### src/rtl/ika2151_noise_gen.sv
// ika2151_noise_gen -- YM2151-style noise generator.
// A 5-bit frequency counter, advanced in the counter slot, raises a step
// request. The request is consumed in the step slot, where the 17-bit XNOR
// LFSR shifts once and its new bit 0 becomes the noise output. State changes
// only on ticks, meaning EMUCLK edges with the active-low phi1 enable low.
// Optional build macro: IKA2151_NOISE_TEST_EN adds i_TEST_FORCE_STEP, which
// forces an LFSR step in the step slot without disturbing cnt or step_req.
module ika2151_noise_gen (
    input  logic       i_EMUCLK,
    input  logic       i_MRST,
    input  logic       i_phi1_NCEN_n,
    input  logic       i_CYCLE_12,
    input  logic       i_CYCLE_15_31,
    input  logic       i_NE,
    input  logic [4:0] i_NFRQ,
`ifdef IKA2151_NOISE_TEST_EN
    input  logic       i_TEST_FORCE_STEP,
`endif
    output logic       o_NOISE,
    output logic       o_NOISE_EN,
    output logic       o_NOISE_STEP
);

    logic        tick;
    logic        force_step;
    logic        cnt_match;
    logic        step_fire;
    logic [16:0] lfsr_shift;

    logic [4:0]  cnt_q, cnt_d;
    logic        step_req_q, step_req_d;
    logic [16:0] lfsr_q, lfsr_d;
    logic        noise_q, noise_d;
    logic        noise_en_q, noise_en_d;
    logic        noise_step_q, noise_step_d;

    assign tick = ~i_phi1_NCEN_n;

`ifdef IKA2151_NOISE_TEST_EN
    assign force_step = i_TEST_FORCE_STEP;
`else
    assign force_step = 1'b0;
`endif

    // The counter target is the ones-complement of NFRQ: NFRQ=31 matches at
    // cnt=0 (every strobe), and NFRQ=0 matches at cnt=31 (every 32 strobes).
    assign cnt_match  = (cnt_q == (5'h1F ^ i_NFRQ));
    assign step_fire  = i_CYCLE_12 & (step_req_q | force_step);
    // XNOR feedback keeps the all-zero reset state live; all-ones is the
    // lock-up state, and it cannot be reached from reset.
    assign lfsr_shift = {lfsr_q[0] ~^ lfsr_q[3], lfsr_q[16:1]};

    // Next-state logic. Everything holds unless this edge is a tick.
    always_comb begin
        cnt_d        = cnt_q;
        step_req_d   = step_req_q;
        lfsr_d       = lfsr_q;
        noise_d      = noise_q;
        noise_en_d   = noise_en_q;
        noise_step_d = noise_step_q;
        if (tick) begin
            if (i_CYCLE_12) begin
                // A forced step leaves a pending request alone; only a real
                // request is consumed here.
                if (step_req_q) step_req_d = 1'b0;
                if (step_fire)  lfsr_d     = lfsr_shift;
                noise_d      = step_fire ? lfsr_shift[0] : lfsr_q[0];
                noise_en_d   = i_NE;
                noise_step_d = step_fire;
            end else begin
                noise_step_d = 1'b0;
            end
            // A match in the same tick as a consuming step comes last, so the
            // new request survives.
            if (i_CYCLE_15_31) begin
                if (cnt_match) begin
                    cnt_d      = 5'd0;
                    step_req_d = 1'b1;
                end else begin
                    cnt_d      = cnt_q + 5'd1;
                end
            end
        end
    end

    // State registers with asynchronous reset; a reset drops any pending step.
    always_ff @(posedge i_EMUCLK or posedge i_MRST) begin
        if (i_MRST) begin
            cnt_q        <= 5'd0;
            step_req_q   <= 1'b0;
            lfsr_q       <= 17'h00000;
            noise_q      <= 1'b0;
            noise_en_q   <= 1'b0;
            noise_step_q <= 1'b0;
        end else begin
            cnt_q        <= cnt_d;
            step_req_q   <= step_req_d;
            lfsr_q       <= lfsr_d;
            noise_q      <= noise_d;
            noise_en_q   <= noise_en_d;
            noise_step_q <= noise_step_d;
        end
    end

    assign o_NOISE      = noise_q;
    assign o_NOISE_EN   = noise_en_q;
    assign o_NOISE_STEP = noise_step_q;

endmodule

### config.mk
export PLATFORM = asap7
export DESIGN_NAME = ika2151_noise_gen
export DESIGN_NICKNAME = d
export VERILOG_FILES = /design/src/rtl/ika2151_noise_gen.sv
export SDC_FILE = /design/constraint.sdc
export NUM_CORES = 1
export LEC_CHECK = 0
export BUFFER_PORTS_ARGS = -buffer_cell BUFx2_ASAP7_75t_R
export CAP_MARGIN = 20
export CORE_UTILIZATION = 30
export CORNER = WC
export DETAILED_ROUTE_END_ITERATION = 16
export GPL_ROUTABILITY_DRIVEN = 0
export PLACE_DENSITY = 0.5
export SKIP_LAST_GASP = 1
export SLEW_MARGIN = 20
export SYNTH_ARGS = -nofsm -noshare
export SYNTH_HDL_FRONTEND = slang
export SYNTH_SLANG_ARGS = --single-unit
### constraint.sdc
# times in ps, capacitances in fF
create_clock -name i_EMUCLK -period 970 [get_ports i_EMUCLK]
set_clock_uncertainty 20 [all_clocks]
set_input_delay 97 -clock i_EMUCLK [delete_from_list [all_inputs] [get_ports i_EMUCLK]]
set_output_delay 97 -clock i_EMUCLK [all_outputs]
set_load 1 [all_outputs]
======== Word-level counts from Yosys, hierarchy flattened ========
Cells that the tools add are included.
storage, ports and cells
  register bits ........................... 26
  input bits .............................. 11
  output and inout port bits .............. 3
operators by class
  add/subtract/negate cells ............... 1
  eq/ne operators ......................... 1
  muxes and demuxes ....................... 6
  bitwise operators ....................... 4
  reductions and logical operators ........ 3
operators with widths
  cell                 number
  $add 5x1->5 const B  1
  $eq 5x5->1           1
  $mux 1               5
  $mux 5               1
  $not 5->5            1
  $reduce_and 2->1     2
  $reduce_and 3->1     1
  $and 1x1->1          1
  $not 1->1            1
  $xnor 1x1->1         1

======== Logic depth before layout (Yosys ltp) ========
Gate-level depths: netlist of the first run.
  depth after elaboration ................. 4
  depth in mapped cells ................... 6
  depth with buffers taken out ............ 4

======== Least setup slack after synthesis of the first run ========
No wires, ideal clock.
  path kind ............................... register -> register
  start ................................... register cnt_q[0]
  end ..................................... register step_req_q
  library setup time ...................... 39.2 ps
  arrival time ............................ 315.8 ps
  data required time ...................... 910.8 ps
  slack ................................... 595.1 ps
  cell stages (with the launch flop) ...... 5
  buffers on the path ..................... 0
  cells stage by stage .................... DFFASRHQNx1 > XOR2x1 > OR5x1 > OR3x2 > OAI21x1
on the way
  cells in the longest elaborated chain, start to end .. 3
ends and longest elaborated chain
  what                    line  source
  from (decl)             30    logic [4:0] cnt_q, cnt_d;
  from (signal assigned)  96    cnt_q <= cnt_d;
  $eq 5x5->1              47    assign cnt_match = (cnt_q == (5'h1F ^ i_NFRQ));
  $mux 1                  76    if (cnt_match) begin
  $mux 1                  75    if (i_CYCLE_15_31) begin
  to (signal assigned)    97    step_req_q <= step_req_d;
  to (decl)               31    logic step_req_q, step_req_d;
Every way passes these cells.
A chain may end at the register's enable or synchronous reset.

======== Final worst setup path of the first run ========
Same ends and word-level chain as after synthesis.

==> out/summary.log, run 1 <==
INFO  floorplan      initial_standard_cell_utilization_of_the_core=30.9%
INFO  finish         post-route-cell-area=21.8squm
INFO  detailed_routing vias=1030
INFO  placement      detailed_place.area=21.4squm
INFO  finish         areaGrowthSynthToFinish=21.7%
INFO  finish         finalNonFillerCells=202
INFO  sta            setup_viol_count_final=0
INFO  floorplan      die-height=9.73um
INFO  critical_path  worstPathArrival=425ps
INFO  detailed_routing drt-total-wl=265um
INFO  critical_path  critPathKind=flip-flop to flip-flop
INFO  placement      numPortBuffers=13
INFO  floorplan      placementRows=28
INFO  detailed_routing ant_nets=0
INFO  global_routing globalRouteOverflowTotal=0
INFO  clock_tree     clk_latency=74ps
INFO  critical_path  critical_path.endpoint_type=flip-flop
INFO  critical_path  startpoint_type=flip-flop
INFO  critical_path  timing.critical_path.cells=XOR2x1 -> OR5x1 -> OR3x2 -> OAI21x1
INFO  clock_tree     cts-buffers-inserted=3
INFO  critical_path  critPathMaxFanout=6
INFO  sta            slew_headroom=45.1%
INFO  critical_path  critical-path-max-stage-delay=135ps
INFO  clock_tree     htree_num_levels=1
INFO  sta            slew_at_the_pin_closest_to_its_max_slew_limit=176ps
INFO  clock_tree     post_cts.repair.setup_buffers=0
INFO  run            cap_violations=0
INFO  finish         post_layout_utilization_of_the_core=37.6%
INFO  power_and_ir_drop switching_power=16.6uW
INFO  clock_tree     max-clock-path-buffers=2
INFO  clock_tree     post_cts.resized_instances=0
INFO  floorplan      die-area=94.6squm
INFO  synthesis      synth.avg_cell_area=0.169squm
INFO  global_routing global_route_wire_length_before_repair=450um
INFO  sta            layout_worst_path_cycle_share=40.5%
INFO  detailed_routing avgRoutedWirePerCell=1.31um
INFO  clock_tree     clk_pin_slew_worst_paths=66ps
INFO  power_and_ir_drop power.share.combinational=26.4%
INFO  clock_tree     tritoncts_num_sinks=26
INFO  placement      placedCellCount=198
INFO  power_and_ir_drop power_frac_seq=52.6%
INFO  floorplan      ioPinCount=14
INFO  synthesis      yosys_warnings=1
INFO  power_and_ir_drop power.switching_fraction=28.0%
INFO  detailed_routing detail_route.first_pass.iterations=3
INFO  sta            count_of_pins_over_their_slew_limit=0
INFO  critical_path  cp.required=1002ps
INFO  sta            setup_repair_after_global_routing_missed_its_margin=no
INFO  sta            final.setup.tns=0ps
INFO  synthesis      postSynthCellCount=106
INFO  clock_tree     holdBufCountCts=0
INFO  global_routing largest_net_degree_at_the_start_of_global_routing=27
INFO  clock_tree     clock_tree_from_tritoncts=built
INFO  sta            timing_hold_violations_final=0
INFO  outcome        outcome=complete, no violations
INFO  clock_tree     clock_tree.root_cell=BUFx2
INFO  power_and_ir_drop internal_power=42.5uW
INFO  global_routing number_of_global_route_vias_before_repair=1055
INFO  detailed_routing drt_first_iter_violations=6
INFO  sta            highest_clock_rate=2550MHz
INFO  sta            period_minus_slack=393ps
INFO  detailed_routing via_density=5.10
INFO  power_and_ir_drop leakage=0.212uW
INFO  synthesis      post_synth_instance_area=17.9squm
INFO  detailed_routing drc=0
INFO  power_and_ir_drop vdd.ir_drop.worst=0.000690V
INFO  finish         mostFrequentLayoutCells=DFFASRHQNx1, TIEHIx1, AND2x2, BUFx2, AOI21x1
INFO  finish         final_net_count=158
INFO  power_and_ir_drop p_per_area=2720mW/mm^2
INFO  power_and_ir_drop pwr-share-clk=21.0%
INFO  synthesis      yosysSeqAreaShare=55.0%
INFO  placement      half_perimeter_wire_length_of_the_detailed_placement_result=198um
INFO  synthesis      ys_types=20
INFO  synthesis      ys_seq_elements=26
INFO  finish         diode_insertion_count_for_antenna_repair=0
INFO  floorplan      core_region_area=58.0squm
INFO  critical_path  critPathSlowestCell=DFFASRHQNx1
INFO  finish         final_layout_size_suffix_gt1_share=37.7%
INFO  power_and_ir_drop fin_total_pwr=59.3uW
INFO  floorplan      die_width=9.73um
INFO  min_path       timing.hold.worst.class=input port to flip-flop
INFO  global_routing gr-usage-all-layers=3.72%
-- registers in the layout, summed over array words and instances, names as in the netlist --
register and cells:
cnt_q 5, lfsr_q 17, o_NOISE 1, o_NOISE_EN 1
o_NOISE_STEP 1, step_req_q 1
-- cells in the mapped netlist --
master       count  area (sq um)
AND2x2          18          1.57
AND2x4           2         0.292
AND3x2           4         0.408
AO21x1           2         0.175
AOI21x1         16          1.87
BUFx2            2         0.146
BUFx3            2         0.175
DFFASRHQNx1     26          9.86
INVx1            8         0.350
NAND2x1          3         0.262
OA21x2           3         0.306
OAI21x1          3         0.350
OR3x1            4         0.350
OR3x2            1         0.102
OR4x2            2         0.233
OR5x1            1         0.117
TIEHIx1          1        0.0437
XNOR2x2          1         0.160
XOR2x1           2         0.350
XOR2x2           5         0.802
-- per-stage QoR --
step	hold slack (ps)	setup WS (ps)
2_1_floorplan	59.4	595
3_3_place_gp	62.3	583
3_5_place_dp	62.5	582
4_1_cts	37.7	577
5_1_grt	35.9	568
6_report	39.6	577
-- path summary, 6_finish.rpt --
kind	from	to	slack, ps	cells past startpoint
max	cnt_q[0]$_DFFE_PP0P_	step_req_q$_DFFE_PP0N_	577	4
min	i_phi1_NCEN_n	o_NOISE_STEP$_DFFE_PP0N_	40	2
max reg2reg	cnt_q[0]$_DFFE_PP0P_	step_req_q$_DFFE_PP0N_	577	4
min reg2reg	lfsr_q[10]$_DFFE_PP0P_	lfsr_q[10]$_DFFE_PP0P_	59	1
max in group asynchronous	i_MRST	lfsr_q[10]$_DFFE_PP0P_	828	3
min in group asynchronous	i_MRST	lfsr_q[14]$_DFFE_PP0P_	55	3
-- critical path: cells and delay by family (launching register included) --
kind / cells / cell delay, ps
simple gates: 2 / 147
flops: 1 / 135
compound gates: 1 / 18
xor+xnor: 1 / 50
-- cell families (layout without fill, tap and decap cells) --
family,Yosys count,count (layout),synth area share (%)
AO/OA/AOI/OAI,24,24,15.1
other,1,26,0.244
AND/OR/NAND/NOR,35,35,18.6
XOR/XNOR,8,8,7.32
buffers and inverters,12,27,3.74
flip-flops,26,26,55.0
-- metal layers --
metal | up-vias | GRT usage, % | wire, um
M1 | 396 | - | -
M2 | 582 | 7.78 | 105
M3 | 33 | 7.06 | 129
M4 | 19 | 1.10 | 11
M5 | 0 | 2.33 | 18
M6 | 0 | 0 | 0
M7 | - | 0 | 0
-- layout make-up --
cell class | count | area [sq um]
Tap cell | 56 | 1.63
Fill cell | 278 | 36.2
Timing Repair Buffer | 15 | 1.09
Multi-Input combinational cell | 67 | 7.35
Tie cell | 26 | 1.14
Clock buffer | 4 | 0.394
Sequential cell | 26 | 9.86
Inverter | 8 | 0.350
-- power groups by stage --
stage / Combinational (uW) / Sequential (uW) / Clock (uW)
after floorplan: 14.0 / 31.4 / 0
after global placement: 15.5 / 31.9 / 0
after detailed placement: 15.7 / 32.1 / 0
after CTS: 15.8 / 31.3 / 12.8
after global routing: 16.5 / 31.6 / 13.4
final: 15.6 / 31.2 / 12.4
No activity file was read; power rests on OpenSTA's default activity.
==> inputs of run 2 (changes only) <==
Clock period 970 ps to 390 ps, I/O delays scaled along.
==> out/summary.log, run 2 (same netlist as run 1, synthesis figures left out) <==
INFO  floorplan      die-area=94.6squm [unchanged]
INFO  sta            slew_at_the_pin_closest_to_its_max_slew_limit=117ps [-58.3 ps]
INFO  finish         reg_top3=lfsr_q: 17 flops, cnt_q: 5 flops
INFO  finish         final_layout_size_suffix_gt1_share=41.3% [+3.6 points]
INFO  clock_tree     post_cts.resized_instances=0 [unchanged]
INFO  clock_tree     cts-buffers-inserted=3 [unchanged]
INFO  clock_tree     post_cts.repair.setup_buffers=0 [unchanged]
INFO  critical_path  critPathMaxFanout=6 [unchanged]
INFO  critical_path  reg2reg_setup_slack=10ps [-567 ps]
INFO  detailed_routing avgRoutedWirePerCell=1.26um [-3.9%]
INFO  finish         nFillCells=291 [+4.7%]
INFO  sta            highest_clock_rate=2630MHz [+3.3%]
INFO  detailed_routing vias=1070 [+3.9%]
INFO  power_and_ir_drop vdd.ir_drop.worst=0.00160V [+130%]
INFO  finish         largest_reg_flops=17 [unchanged]
INFO  global_routing largest_net_degree_at_the_start_of_global_routing=19 [-30%]
INFO  finish         post_layout_utilization_of_the_core=38.8% [+1.2 points]
INFO  placement      place_ws=15.0ps [-567 ps]
INFO  finish         registers.top_by_ff_count=lfsr_q
INFO  critical_path  cp.required=421ps [-581 ps]
INFO  clock_tree     clk_latency=75ps [about the same]
INFO  sta            slew_headroom=63.3% [+18 points]
INFO  clock_tree     tritoncts_num_sinks=26 [unchanged]
INFO  critical_path  critPathKind=flip-flop to flip-flop
INFO  detailed_routing drt-total-wl=266um [+0.38%]
INFO  detailed_routing ant_nets=0 [unchanged]
INFO  clock_tree     clock_tree.root_cell=BUFx2
INFO  power_and_ir_drop p_per_area=6670mW/mm^2 [+150%]
INFO  detailed_routing detail_route.first_pass.iterations=2 [-1]
INFO  power_and_ir_drop leakage=0.222uW [+4.5%]
INFO  clock_tree     clk_pin_slew_worst_paths=67ps [about the same]
INFO  sta            final.setup.tns=0ps [unchanged]
INFO  critical_path  reg2regPathDepth=4 [unchanged]
INFO  floorplan      die_width=9.73um [unchanged]
INFO  finish         diode_insertion_count_for_antenna_repair=0 [unchanged]
INFO  sta            period_minus_slack=380ps [-12.5 ps]
INFO  placement      half_perimeter_wire_length_of_the_detailed_placement_result=206um [+4.1%]
INFO  sta            setup_viol_count_final=0 [unchanged]
INFO  sta            timing_hold_violations_final=0 [unchanged]
INFO  critical_path  startpoint_type=flip-flop
INFO  floorplan      initial_standard_cell_utilization_of_the_core=30.9% [unchanged]
INFO  global_routing globalRouteOverflowTotal=0 [unchanged]
INFO  floorplan      ioPinCount=14 [unchanged]
INFO  global_routing number_of_global_route_vias_before_repair=1069 [+1.3%]
INFO  sta            count_of_pins_over_their_slew_limit=0 [unchanged]
INFO  floorplan      die-height=9.73um [unchanged]
INFO  min_path       timing.hold.worst.class=input port to async pin
INFO  clock_tree     clock_tree_from_tritoncts=built
INFO  finish         mostFrequentLayoutCells=BUFx2, DFFASRHQNx1, TIEHIx1
INFO  floorplan      core_region_area=58.0squm [unchanged]
INFO  detailed_routing via_density=5.07 [-0.55%]
INFO  finish         areaGrowthSynthToFinish=25.5%
INFO  sta            finalWorstSetupSlack=9.66ps [-567 ps]
INFO  sta            setup_repair_after_global_routing_missed_its_margin=no
INFO  sta            layout_worst_path_cycle_share=97.5% [+57 points]
INFO  power_and_ir_drop fin_total_pwr=150uW [+150%]
INFO  global_routing global_route_wire_length_before_repair=462um [+2.7%]
INFO  global_routing gr-usage-all-layers=3.77% [+0.052 points]
INFO  clock_tree     htree_num_levels=1 [unchanged]
INFO  finish         final_net_count=167 [+5.7%]
INFO  run            cap_violations=0 [unchanged]
INFO  outcome        outcome=complete, no violations
INFO  clock_tree     holdBufCountCts=6 [+6]
INFO  detailed_routing drt_first_iter_violations=25 [+19]
INFO  critical_path  worstPathArrival=411ps [-14 ps]
INFO  placement      numPortBuffers=13 [unchanged]
INFO  detailed_routing drc=0 [unchanged]
INFO  floorplan      placementRows=28 [unchanged]
INFO  clock_tree     max-clock-path-buffers=2 [unchanged]
INFO  critical_path  critical_path.endpoint_type=flip-flop
-- run 2: power breakdown --
| group | leakage [uW] | total [uW] | internal [uW] | switching [uW] |
|---|---|---|---|---|
| registers | 0.0748 | 75.6 | 67.6 | 7.90 |
| logic | 0.141 | 43.5 | 27.3 | 16.0 |
| clock network | 0.00613 | 30.8 | 13.0 | 17.8 |
-- run 2: per-layer routing --
| metal | global-route usage, % | up-vias | wire length [um] |
|---|---|---|---|
| M1 | - | 413 | - |
| M2 | 8.24 | 615 | 109 |
| M3 | 7.02 | 29 | 131 |
| M4 | 1.01 | 13 | 10 |
| M5 | 2.24 | 0 | 15 |
| M6 | 0 | 0 | 0 |
| M7 | 0 | - | 0 |
-- run 2: area by class of cell --
cell class / instances / area, sq um / area share [%]
Timing Repair Buffer: 24 / 1.76 / 7.85
Clock buffer: 4 / 0.394 / 1.75
Sequential cell: 26 / 9.86 / 43.8
Inverter: 8 / 0.350 / 1.56
Tap cell: 56 / 1.63 / 7.26
Multi-Input combinational cell: 67 / 7.35 / 32.7
Tie cell: 26 / 1.14 / 5.06
-- run 2: path summary, 6_finish.rpt --
check | to | start
setup / recovery | step_req_q$_DFFE_PP0N_ | cnt_q[1]$_DFFE_PP0P_
min in group i_EMUCLK | step_req_q$_DFFE_PP0N_ | i_CYCLE_12
hold reg to reg | lfsr_q[5]$_DFFE_PP0P_ | lfsr_q[5]$_DFFE_PP0P_
max in group asynchronous | cnt_q[3]$_DFFE_PP0P_ | i_MRST
setup reg to reg | step_req_q$_DFFE_PP0N_ | cnt_q[1]$_DFFE_PP0P_
hold / removal | lfsr_q[15]$_DFFE_PP0P_ | i_MRST
-- run 2: critical path, stage by stage (launching register included) --
cell and delay [ps]:
DFFASRHQNx1 125, XOR2x2 54, OR5x1 70, OR3x2 71, OAI21x1 17
-- run 2: metrics by stage --
step	hold WS, ps	std cells	area [sq um]
2_1_floorplan	46.7	131	19.0
3_3_place_gp	54.7	201	21.7
3_5_place_dp	54.7	201	21.7
4_1_cts	5.28	211	22.5
5_1_grt	4.69	211	22.5
6_report	8.06	211	22.5
==> inputs of run 3 (changes only) <==
--- a/config.mk
+++ b/config.mk
@@ -8,9 +8,8 @@
 export BUFFER_PORTS_ARGS = -buffer_cell BUFx2_ASAP7_75t_R
 export CAP_MARGIN = 20
-export CORE_UTILIZATION = 30
+export CORE_UTILIZATION = 58
 export CORNER = WC
 export DETAILED_ROUTE_END_ITERATION = 16
-export GPL_ROUTABILITY_DRIVEN = 0
-export PLACE_DENSITY = 0.5
+export PLACE_DENSITY = 0.82
 export SKIP_LAST_GASP = 1
 export SLEW_MARGIN = 20
==> constraint.sdc (replaced) <==
# times in ps, capacitances in fF
create_clock -name i_EMUCLK -period 390 [get_ports i_EMUCLK]
set_clock_uncertainty 20 [all_clocks]
set_input_delay 58.5 -clock i_EMUCLK [delete_from_list [all_inputs] [get_ports i_EMUCLK]]
set_output_delay 58.5 -clock i_EMUCLK [all_outputs]
set_load 1 [all_outputs]
==> out/summary.log, run 3 (same netlist as run 1, synthesis figures left out) <==
INFO  power_and_ir_drop p_per_area=6680mW/mm^2 [+0.17%]
INFO  critical_path  critPathKind=flip-flop to flip-flop
INFO  global_routing largest_net_degree_at_the_start_of_global_routing=27 [+8]
INFO  finish         registers.top_by_ff_count=lfsr_q
INFO  detailed_routing drt-total-wl=254um [-4.5%]
INFO  clock_tree     clk_pin_slew_worst_paths=65ps [-2 ps]
INFO  sta            slew_at_the_pin_closest_to_its_max_slew_limit=115ps [-2.31 ps]
INFO  global_routing number_of_global_route_vias_before_repair=1029 [-3.7%]
INFO  power_and_ir_drop vdd.ir_drop.worst=0.00356V [+120%]
INFO  placement      placedCellCount=185 [-8.0%]
INFO  critical_path  cp.required=421ps [about the same]
INFO  finish         diode_insertion_count_for_antenna_repair=0 [unchanged]
INFO  floorplan      die-height=7.56um [-22%]
INFO  sta            setup_viol_count_final=0 [unchanged]
INFO  critical_path  critPathSlowestCell=DFFASRHQNx1
INFO  detailed_routing m3WireLength=137um [+4.6%]
INFO  clock_tree     post_cts.resized_instances=0 [unchanged]
INFO  finish         final_net_count=163 [-2.4%]
INFO  placement      numPortBuffers=13 [unchanged]
INFO  finish         largest_reg_flops=17 [unchanged]
INFO  floorplan      initial_standard_cell_utilization_of_the_core=60.2% [+29 points]
INFO  critical_path  cp_top_family=simple AND/OR/NAND/NOR gates
INFO  critical_path  reg2reg_setup_slack=6ps [-3 ps]
INFO  finish         areaGrowthSynthToFinish=20.7%
INFO  detailed_routing avgRoutedWirePerCell=1.33um [+5.5%]
INFO  critical_path  critical_path.endpoint_type=flip-flop
INFO  clock_tree     clock_tree_from_tritoncts=built
INFO  run            cap_violations=0 [unchanged]
INFO  clock_tree     cts-buffers-inserted=3 [unchanged]
INFO  finish         finalNonFillerCells=191 [-9.5%]
INFO  critical_path  worstPathArrival=415ps [+3 ps]
INFO  critical_path  reg2regPathDepth=4 [unchanged]
INFO  floorplan      ioPinCount=14 [unchanged]
INFO  critical_path  timing.critical_path.cells=XOR2x1 -> OR5x1 -> OR3x2 -> OAI21x1
INFO  clock_tree     post_cts.repair.setup_buffers=0 [unchanged]
INFO  critical_path  critPathMaxFanout=6 [unchanged]
INFO  critical_path  critical-path-max-stage-delay=127ps [+2 ps]
INFO  sta            final.setup.tns=0ps [unchanged]
INFO  detailed_routing drt_first_iter_violations=12 [-52%]
INFO  min_path       min_delay_worst_endpoint=step_req_q$_DFFE_PP0N_
INFO  sta            period_minus_slack=384ps [+3.24 ps]
INFO  critical_path  timing.rr.end=step_req_q$_DFFE_PP0N_
INFO  finish         reg_top3=lfsr_q: 17 flops, cnt_q: 5 flops
INFO  clock_tree     tritoncts_num_sinks=26 [unchanged]
INFO  finish         nFillCells=146 [-50%]
INFO  detailed_routing ant_nets=0 [unchanged]
INFO  finish         area_of_combinational_cells_with_multiple_inputs=7.35squm [unchanged]
INFO  placement      half_perimeter_wire_length_of_the_detailed_placement_result=204um [-1.1%]
INFO  detailed_routing drc=0 [unchanged]
INFO  placement      finalWeightedCongestion=0.539
INFO  min_path       timing.hold.worst.class=input port to flip-flop
INFO  global_routing gr-usage-all-layers=6.02% [+2.3 points]
INFO  sta            highest_clock_rate=2610MHz [-0.84%]
INFO  sta            setup_repair_after_global_routing_missed_its_margin=no
INFO  critical_path  regToRegStartpoint=cnt_q[3]$_DFFE_PP0P_
INFO  global_routing global_route_wire_length_before_repair=447um [-3.2%]
INFO  sta            timing_hold_violations_final=0 [unchanged]
INFO  sta            layout_worst_path_cycle_share=98.4% [+0.83 points]
INFO  clock_tree     holdBufCountCts=1 [-5]
INFO  detailed_routing via_density=5.59 [+10%]
INFO  clock_tree     htree_num_levels=1 [unchanged]
INFO  sta            slew_headroom=64.0% [+0.72 points]
INFO  sta            count_of_pins_over_their_slew_limit=0 [unchanged]
INFO  finish         total_area_of_sequential_cells=9.86squm [unchanged]
INFO  detailed_routing detail_route.first_pass.iterations=2 [unchanged]
INFO  clock_tree     clk_latency=74ps [about the same]
INFO  finish         mostFrequentLayoutCells=DFFASRHQNx1, TIEHIx1, BUFx2
INFO  floorplan      die_width=7.56um [-22%]
INFO  power_and_ir_drop leakage=0.216uW [-2.7%]
INFO  detailed_routing vias=1067 [-0.28%]
INFO  detailed_routing detailroute.wirelength.m4=15um [+50%]
INFO  critical_path  startpoint_type=flip-flop
INFO  clock_tree     max-clock-path-buffers=2 [unchanged]
INFO  floorplan      placementRows=20 [-29%]
INFO  critical_path  crit_cells=4 [unchanged]
INFO  finish         final_layout_size_suffix_gt1_share=39.7% [-1.6 points]
INFO  critical_path  path_buf_inv=0 [unchanged]
INFO  min_path       timing.hold.worst_path_depth=3
INFO  detailed_routing m2_length=91um [-17%]
INFO  clock_tree     clock_tree.root_cell=BUFx2
INFO  min_path       timing.hold.worst.start=i_CYCLE_12
INFO  floorplan      die-area=57.1squm [-40%]
INFO  outcome        outcome=complete, no violations
INFO  global_routing globalRouteOverflowTotal=0 [unchanged]
INFO  floorplan      core_region_area=29.7squm [-49%]
run 3: cell types whose count changed in the layout (fill, tap and decap cells not counted):
cell	change
INVx3	+1
BUFx8	-1
BUFx2	-4
run 3: worst max-delay path by stage:
stage | start | to | slack (ps)
after floorplan | cnt_q[0]$_DFFE_PP0P_ | step_req_q$_DFFE_PP0N_ | 15
after global placement | cnt_q[3]$_DFFE_PP0P_ | step_req_q$_DFFE_PP0N_ | 22
after detailed placement | cnt_q[3]$_DFFE_PP0P_ | step_req_q$_DFFE_PP0N_ | 13
after CTS | cnt_q[3]$_DFFE_PP0P_ | step_req_q$_DFFE_PP0N_ | 8
after global routing | cnt_q[1]$_DFFE_PP0P_ | step_req_q$_DFFE_PP0N_ | 2
final | cnt_q[3]$_DFFE_PP0P_ | step_req_q$_DFFE_PP0N_ | 6
run 3: metrics by stage:
stage | instance area (sq um) | power, uW | utilization [%] | setup slack (ps) | hold slack (ps)
2_1_floorplan | 19.0 | 113 | - | 15.1 | 59.4
3_3_place_gp | 21.2 | 119 | 71.2 | 22.3 | 62.0
3_5_place_dp | 21.2 | 120 | 71.2 | 12.6 | 62.8
4_1_cts | 21.5 | 145 | 72.5 | 7.93 | 1.63
5_1_grt | 21.6 | 149 | 72.7 | 1.83 | 2.36
6_report | 21.6 | 144 | 72.7 | 6.42 | 6.27
run 3: area by class of cell:
class	instances	area share [%]
repair buffers	20	6.81
clock buffers	3	1.01
clock inverters	1	0.337
multi-input cells	67	34.0
tie cells	26	5.26
inverters	8	1.62
well taps	40	5.39
flip-flops and latches	26	45.6
run 3: layer usage:
layer / vias up / share of wire, % / track usage, %
M6: 0 / 0 / 0
M7: - / 0 / 0
M3: 50 / 54 / 12.7
M4: 12 / 5.9 / 1.51
M2: 600 / 36 / 12.7
M1: 405 / - / -
M5: 0 / 3.5 / 2.50
run 3: worst reg2reg max path, stage by stage (launching register included):
cell         delay, ps
DFFASRHQNx1        127
XOR2x1              48
OR5x1               76
OR3x2               72
OAI21x1             18
run 3: where the power goes:
group          internal [uW]  total (uW)  switching, uW
Sequential              67.6        75.7           8.06
Combinational           26.9        43.6           16.5
Clock                   7.19        25.1           17.9
Total                    102         144           42.4
